**config.mk**
```make
export PLATFORM = asap7
export DESIGN_NAME = pooled_feature_collector
export DESIGN_NICKNAME = d
export VERILOG_FILES = /design/src/rtl/pooled_feature_collector_pkg.sv /design/src/rtl/pooled_feature_collector_vec_ram.sv /design/src/rtl/pooled_feature_collector.sv
export SDC_FILE = /design/constraint.sdc
export NUM_CORES = 2
export LEC_CHECK = 0
export BUFFER_PORTS_ARGS = -buffer_cell BUFx3_ASAP7_75t_R
export CAP_MARGIN = 20
export CORE_MARGIN = 1
export CORE_UTILIZATION = 36
export CORNER = WC
export DETAILED_ROUTE_END_ITERATION = 12
export PLACE_DENSITY = 0.57
export REMOVE_ABC_BUFFERS = 1
export SLEW_MARGIN = 15
export SYNTH_ARGS = -nofsm -noshare
export SYNTH_HDL_FRONTEND = slang
export SYNTH_SLANG_ARGS = --single-unit
```
**constraint.sdc**
```tcl
# times in ps, capacitances in fF
create_clock -name clk -period 570 [get_ports clk]
set_input_delay 114 -clock clk [delete_from_list [all_inputs] [get_ports clk]]
set_output_delay 114 -clock clk [all_outputs]
set_load 2 [all_outputs]
```
**src/rtl/pooled_feature_collector_pkg.sv**
```systemverilog
// Shared types and constants for the pooled feature collector.
// The PFC_ARGMAX_EN build option is handled in the top module.
package pfc_pkg;

    typedef enum logic [1:0] {
        ST_IDLE    = 2'd0,
        ST_COLLECT = 2'd1,
        ST_DRAIN   = 2'd2
    } pfc_state_t;

    // Only bit w-1 is set; the caller truncates the result to w bits.
    function automatic logic [63:0] pfc_most_neg(input int unsigned w);
        logic [63:0] r;
        r        = '0;
        r[w-1]   = 1'b1;
        return r;
    endfunction

endpackage

```
**src/rtl/pooled_feature_collector_vec_ram.sv**
```systemverilog
// Feature vector storage: one synchronous write port and one asynchronous read port.
// The data array has no reset.
module pfc_vec_ram #(
    parameter int W      = 20,
    parameter int NUM_CH = 64,
    localparam int AW    = $clog2(NUM_CH)
) (
    input  logic          clk,
    input  logic          we_i,
    input  logic [AW-1:0] waddr_i,
    input  logic [W-1:0]  wdata_i,
    input  logic [AW-1:0] raddr_i,
    output logic [W-1:0]  rdata_o
);

    logic [W-1:0] mem_q [NUM_CH];

    always_ff @(posedge clk) begin
        if (we_i) begin
            mem_q[waddr_i] <= wdata_i;
        end
    end

    assign rdata_o = mem_q[raddr_i];

endmodule

```
**src/rtl/pooled_feature_collector.sv**
```systemverilog
// Captures NUM_CH pooled channel results into a vector, then streams the vector out.
// Define PFC_ARGMAX_EN to add the max_idx/max_val tracker.
module pooled_feature_collector
    import pfc_pkg::*;
#(
    parameter int IL      = 4,
    parameter int FL      = 16,
    parameter int NUM_CH  = 64,
    localparam int W      = IL + FL,
    localparam int AW     = $clog2(NUM_CH)
) (
    input  logic          clk,
    input  logic          rstn,
    input  logic          en,
    input  logic          start,
    input  logic          done_in,
    input  logic [W-1:0]  data_in,
    output logic [W-1:0]  out_data,
    output logic          out_valid,
    input  logic          out_ready,
    output logic          out_last,
    output logic          busy,
    output logic          err
`ifdef PFC_ARGMAX_EN
    ,
    output logic [AW-1:0] max_idx,
    output logic [W-1:0]  max_val
`endif
);

    localparam logic [AW-1:0] LAST_IDX = AW'(NUM_CH - 1);
    localparam logic [W-1:0]  MOST_NEG = W'(pfc_most_neg(W));

    pfc_state_t    state_q, state_d;
    logic [AW-1:0] wr_ptr_q, wr_ptr_d;
    logic [AW-1:0] rd_ptr_q, rd_ptr_d;
    logic          cap_pend_q, cap_pend_d;
    logic          err_q, err_d;
    logic          out_valid_q, out_valid_d;
    logic          out_last_q, out_last_d;
    logic [W-1:0]  out_data_q, out_data_d;

    logic          mem_we;
    logic [AW-1:0] rd_addr;
    logic [W-1:0]  rd_data;

    // Read port looks one entry ahead so out_data can be registered on each transfer.
    always_comb begin
        rd_addr = '0;
        if (state_q == ST_DRAIN && rd_ptr_q != LAST_IDX) begin
            rd_addr = rd_ptr_q + AW'(1);
        end
    end

    pfc_vec_ram #(
        .W      (W),
        .NUM_CH (NUM_CH)
    ) u_vec_ram (
        .clk     (clk),
        .we_i    (mem_we),
        .waddr_i (wr_ptr_q),
        .wdata_i (data_in),
        .raddr_i (rd_addr),
        .rdata_o (rd_data)
    );

    always_comb begin
        state_d     = state_q;
        wr_ptr_d    = wr_ptr_q;
        rd_ptr_d    = rd_ptr_q;
        cap_pend_d  = cap_pend_q;
        err_d       = err_q;
        out_valid_d = out_valid_q;
        out_last_d  = out_last_q;
        out_data_d  = out_data_q;
        mem_we      = 1'b0;

        if (en) begin
            if (start) begin
                state_d     = ST_COLLECT;
                wr_ptr_d    = '0;
                rd_ptr_d    = '0;
                cap_pend_d  = 1'b0;
                err_d       = 1'b0;
                out_valid_d = 1'b0;
                out_last_d  = 1'b0;
                out_data_d  = '0;
            end else begin
                case (state_q)
                    ST_COLLECT: begin
                        cap_pend_d = done_in;
                        if (cap_pend_q) begin
                            mem_we = 1'b1;
                            if (wr_ptr_q == LAST_IDX) begin
                                // A strobe alongside the final write has no slot left.
                                state_d     = ST_DRAIN;
                                wr_ptr_d    = '0;
                                rd_ptr_d    = '0;
                                cap_pend_d  = 1'b0;
                                err_d       = err_q | done_in;
                                out_valid_d = 1'b1;
                                out_last_d  = 1'b0;
                                out_data_d  = rd_data;
                            end else begin
                                wr_ptr_d = wr_ptr_q + AW'(1);
                            end
                        end
                    end
                    ST_DRAIN: begin
                        cap_pend_d = 1'b0;
                        if (done_in) begin
                            err_d = 1'b1;
                        end
                        if (out_ready) begin
                            if (out_last_q) begin
                                state_d     = ST_IDLE;
                                out_valid_d = 1'b0;
                                out_last_d  = 1'b0;
                            end else begin
                                rd_ptr_d   = rd_ptr_q + AW'(1);
                                out_data_d = rd_data;
                                out_last_d = (rd_ptr_q + AW'(1)) == LAST_IDX;
                            end
                        end
                    end
                    default: begin
                        cap_pend_d = 1'b0;
                    end
                endcase
            end
        end
    end

    always_ff @(posedge clk or negedge rstn) begin
        if (!rstn) begin
            state_q     <= ST_IDLE;
            wr_ptr_q    <= '0;
            rd_ptr_q    <= '0;
            cap_pend_q  <= 1'b0;
            err_q       <= 1'b0;
            out_valid_q <= 1'b0;
            out_last_q  <= 1'b0;
            out_data_q  <= '0;
        end else begin
            state_q     <= state_d;
            wr_ptr_q    <= wr_ptr_d;
            rd_ptr_q    <= rd_ptr_d;
            cap_pend_q  <= cap_pend_d;
            err_q       <= err_d;
            out_valid_q <= out_valid_d;
            out_last_q  <= out_last_d;
            out_data_q  <= out_data_d;
        end
    end

    assign out_data  = out_data_q;
    assign out_valid = out_valid_q;
    assign out_last  = out_last_q;
    assign err       = err_q;
    assign busy      = (state_q != ST_IDLE);

`ifdef PFC_ARGMAX_EN
    logic [AW-1:0] max_idx_q, max_idx_d;
    logic [W-1:0]  max_val_q, max_val_d;

    // Strict greater-than keeps the lowest index on ties.
    always_comb begin
        max_idx_d = max_idx_q;
        max_val_d = max_val_q;
        if (en) begin
            if (start) begin
                max_idx_d = '0;
                max_val_d = MOST_NEG;
            end else if (mem_we && ($signed(data_in) > $signed(max_val_q))) begin
                max_idx_d = wr_ptr_q;
                max_val_d = data_in;
            end
        end
    end

    always_ff @(posedge clk or negedge rstn) begin
        if (!rstn) begin
            max_idx_q <= '0;
            max_val_q <= MOST_NEG;
        end else begin
            max_idx_q <= max_idx_d;
            max_val_q <= max_val_d;
        end
    end

    assign max_idx = max_idx_q;
    assign max_val = max_val_q;
`endif

endmodule

```
==> summary by stage <==
Run status
The flow ran to the end, but the final reports show violations. The checks that failed: setup timing.

Yosys
Synthesis produced a netlist whose cell count is 5,957. The post-synthesis cell area is between 800 and 900 um^2. The register area share after synthesis is 0.464. After synthesis, the netlist uses 45 different library cells. The synthesized flop and latch total is between 1,000 and 1,500. For this run, the number of Yosys warnings is 1. The top flip-flop cell by instance count after synthesis is DFFHQNx1_ASAP7_75t_R. In the synthesized netlist the async set-or-reset flop fraction comes to 0.0281. Each instance of the synthesized netlist takes up on average between 0.1 and 0.15 um^2.

Route
The via total after detailed routing is around 58,000. The detailed-router iteration count before antenna repair is 4. The starting DRC count in detailed routing is 1,580.

The routed design has around 23,000 um of wire. The per-cell routed wire length is ~3.5 um. The residual antenna-violating net count after detailed routing is 0. After detailed routing, the number of vias per cell comes to 8.84. In the routed design, unresolved DRC markers number 0.

Clock network
The root buffer cell chosen for the clock tree is BUFx16f_ASAP7_75t_R. The TritonCTS sink count is 1,317. Clock-pin slew was measured on the worst setup and hold paths at around 22 ps. The maximum buffer depth of the clock tree is 3. The later pin in the worst-skew pair is clocked with a latency of 139 ps. The CTS tree is built. The number of clock buffers added by TritonCTS is 74. The H-tree was split into 3 levels.

Finish
The layout filler cell count is 10,300. The area growth from synthesis to layout is 11.9%. In the final layout, the share of cells above drive strength 1 is 0.284. The final layout contains between 6,000 and 7,000 nets. 0 antenna diodes ended up in the layout. The end-of-flow core utilization is 0.404. The library cells used most frequently in the layout, excluding fill and tap cells, are AO21x1_ASAP7_75t_R (1,282), DFFHQNx1_ASAP7_75t_R (1,280), NOR2x1_ASAP7_75t_R (1,183). Leaving out fill and tap cells, the most frequent cell in the layout is AO21x1_ASAP7_75t_R.

Timing
In the finished design, the share of the clock period the worst path needs comes to 1.12. The number of endpoints failing setup at the final stage is 108. The largest clock skew in the final design is 18.3 ps.

The post-layout minimum cycle time is roughly 640 ps. The fmax is 1570 MHz. The total count of max-transition violations in the final report is 0. The number of endpoints with negative hold slack in the final report is 0. The final critical-path setup slack is -66.2 ps. Setup repair after global routing could not meet its margin everywhere. The transition time at the pin with the least slew margin is 268 ps. Measured against its own limit, the worst slew margin works out to 0.163.

Floorplan
The number of top-level pins is 50. The die footprint is 0.00251 mm^2. The placement row count is roughly 180. The chip height is 50.1 um. The die extent in x is 50.1 um. In this run the standard cell core region covers 0.00231 mm^2. For this configuration, the core starts out at a cell density of 0.361.

Place
In this run the tool buffered the top-level ports with 49 buffer cells. The half-perimeter wire length after detailed placement is 15,300 um. At the end of routability-driven placement, the weighted congestion stood at 0.605.

Worst setup path
The worst setup path category is flop to flop. Data on the critical path is required at its endpoint by approximately 690 ps. The endpoint arrival time on the critical path is approximately 760 ps. STA classifies the critical path startpoint as a flop. The critical path endpoint category is a flop.

In this run the worst path has a maximum fanout of 13.

Power
The power after layout is 5710 uW. The leakage power is 13.6 uW. The maximum vdd drop is 3.77 mV. Dividing total power by cell area gives a power density of 6120 mW/mm^2.

Flow run
The tool flagged a number of max-cap violations equal to 0.

Global route
The number of global-route vias before repair was approximately 49,000. The pin count of the biggest net entering global routing is 48. After global routing the overflow that remains totals 0.

The first global-routing pass estimated 32,100 um of wire. For this run, the total global-route usage over all layers was measured as 0.105.

Hold path
The path class of the tightest hold or removal check is primary input to flop.
worst paths after layout:
check / slack (ps) / end / depth (start not counted) / startpoint
hold / removal: 25 / out_last$_DFFE_PN0P_ / 3 / out_ready
hold reg to reg: 89 / out_last$_DFFE_PN0P_ / 1 / out_last$_DFFE_PN0P_
setup / recovery: -66 / out_data[2]$_DFFE_PN0P_ / 11 / state_q[1]$_DFFE_PN0P_
setup reg to reg: -66 / out_data[2]$_DFFE_PN0P_ / 11 / state_q[1]$_DFFE_PN0P_
max in group asynchronous: 413 / rd_ptr_q[2]$_DFFE_PN0P_ / 3 / rstn
min in group asynchronous: 28 / rd_ptr_q[4]$_DFFE_PN0P_ / 2 / rstn
cell type report:
| cell class | count | area [um^2] | share of cell area |
|---|---|---|---|
| tap | 446 | 13.0 | 0.0139 |
| clock buffer | 114 | 38.8 | 0.0415 |
| multi-input combinational | 3907 | 402 | 0.430 |
| tie | 37 | 1.62 | 0.00173 |
| timing repair buffer | 673 | 85.1 | 0.0912 |
| clock inverter | 19 | 2.89 | 0.00309 |
| sequential | 1317 | 387 | 0.415 |
| inverter | 69 | 3.08 | 0.00330 |
cell families after synthesis:
family,count (synthesis),share of synthesized area
buffers and inverters,732,0.0633
and+or+nand+nor,1656,0.176
DFF,1317,0.464
AOI/OAI and AO/OA,2243,0.295
other,1,0.0000524
xor gates and xnor gates,8,0.00156
power by group:
group,internal [uW],switching [uW],total [uW]
Combinational,741,713,1460
Clock,1210,790,2000
Sequential,2220,29.3,2250
Total,4160,1530,5710
worst max-delay path, cell delays in order (launching register included):
cell                     delay (ps)
DFFASRHQNx1_ASAP7_75t_R         116
INVx4_ASAP7_75t_R                21
OA211x2_ASAP7_75t_R              68
BUFx6f_ASAP7_75t_R               56
BUFx6f_ASAP7_75t_R               50
BUFx2_ASAP7_75t_R                44
OA22x2_ASAP7_75t_R               37
AND4x1_ASAP7_75t_R               48
AOI211x1_ASAP7_75t_R             20
OR4x1_ASAP7_75t_R                59
OA211x2_ASAP7_75t_R              54
AO21x2_ASAP7_75t_R               39
synth_stat cells (4+ instances only):
cell type,n,share of area
AO31x2_ASAP7_75t_R,4,0.0011
AO21x1_ASAP7_75t_R,1285,0.13
AOI211x1_ASAP7_75t_R,9,0.0019
XNOR2x2_ASAP7_75t_R,6,0.0012
AO32x1_ASAP7_75t_R,48,0.0067
OA21x2_ASAP7_75t_R,73,0.0089
AND3x1_ASAP7_75t_R,46,0.0048
NAND2x1_ASAP7_75t_R,133,0.014
OAI22x1_ASAP7_75t_R,61,0.011
AOI21x1_ASAP7_75t_R,35,0.0049
NOR2x1_ASAP7_75t_R,1234,0.13
AND2x2_ASAP7_75t_R,48,0.0050
OA211x2_ASAP7_75t_R,140,0.020
OR2x2_ASAP7_75t_R,6,0.00063
INVx1_ASAP7_75t_R,68,0.0036
AO221x1_ASAP7_75t_R,9,0.0016
OA22x2_ASAP7_75t_R,424,0.074
DFFHQNx1_ASAP7_75t_R,1280,0.45
BUFx6f_ASAP7_75t_R,10,0.0017
OA222x2_ASAP7_75t_R,123,0.026
AND4x1_ASAP7_75t_R,78,0.0095
OR3x1_ASAP7_75t_R,65,0.0068
OAI21x1_ASAP7_75t_R,20,0.0028
BUFx2_ASAP7_75t_R,612,0.053
DFFASRHQNx1_ASAP7_75t_R,37,0.017
BUFx3_ASAP7_75t_R,37,0.0039
AOI22x1_ASAP7_75t_R,4,0.00070
BUFx4f_ASAP7_75t_R,4,0.00056
OR4x1_ASAP7_75t_R,40,0.0049
registers in the layout, summed over array words and instances (netlist names):
name and flops:
cap_pend_q 1, err 1, out_data 20, out_last 1, rd_ptr_q 6, state_q 2
u_vec_ram.mem_q 1280, wr_ptr_q 6
what timing repair did:
action | 4_1_cts | 5_1_grt
gates cloned | 23 | 26
endpoints found under the hold margin | 10 | 0
endpoints found under the setup margin | 933 | 910
hold buffers | 1 | 0
setup buffers | 22 | 24
resized for setup | 246 | 232
pin swaps | 30 | 42
metal layers:
| metal | GRT usage | wire (um) | part of all wire | vias to the layer above |
|---|---|---|---|---|
| M7 | 0 | 0 | 0 | - |
| M4 | 0.0196 | 2020 | 0.087 | 258 |
| M1 | - | - | - | 21100 |
| M6 | 0 | 5 | 0.00022 | 0 |
| M5 | 0.0130 | 389 | 0.017 | 4 |
| M3 | 0.209 | 11000 | 0.48 | 3228 |
| M2 | 0.269 | 9730 | 0.42 | 33600 |
metrics by stage:
step	hold slack, ps	std cells	setup TNS, ps	instance area (um^2)	worst slack, ps
2_1_floorplan	83.4	5330	-182715	786	-1297
3_3_place_gp	87.0	6359	-5603	861	-63.4
3_5_place_dp	88.2	6359	-7361	861	-63.9
4_1_cts	6.04	6536	-1061	917	-61.0
5_1_grt	14.3	6582	-4054	933	-77.7
6_report	25.3	6582	-1630	933	-66.2
Power figures use the tool's default switching activity.
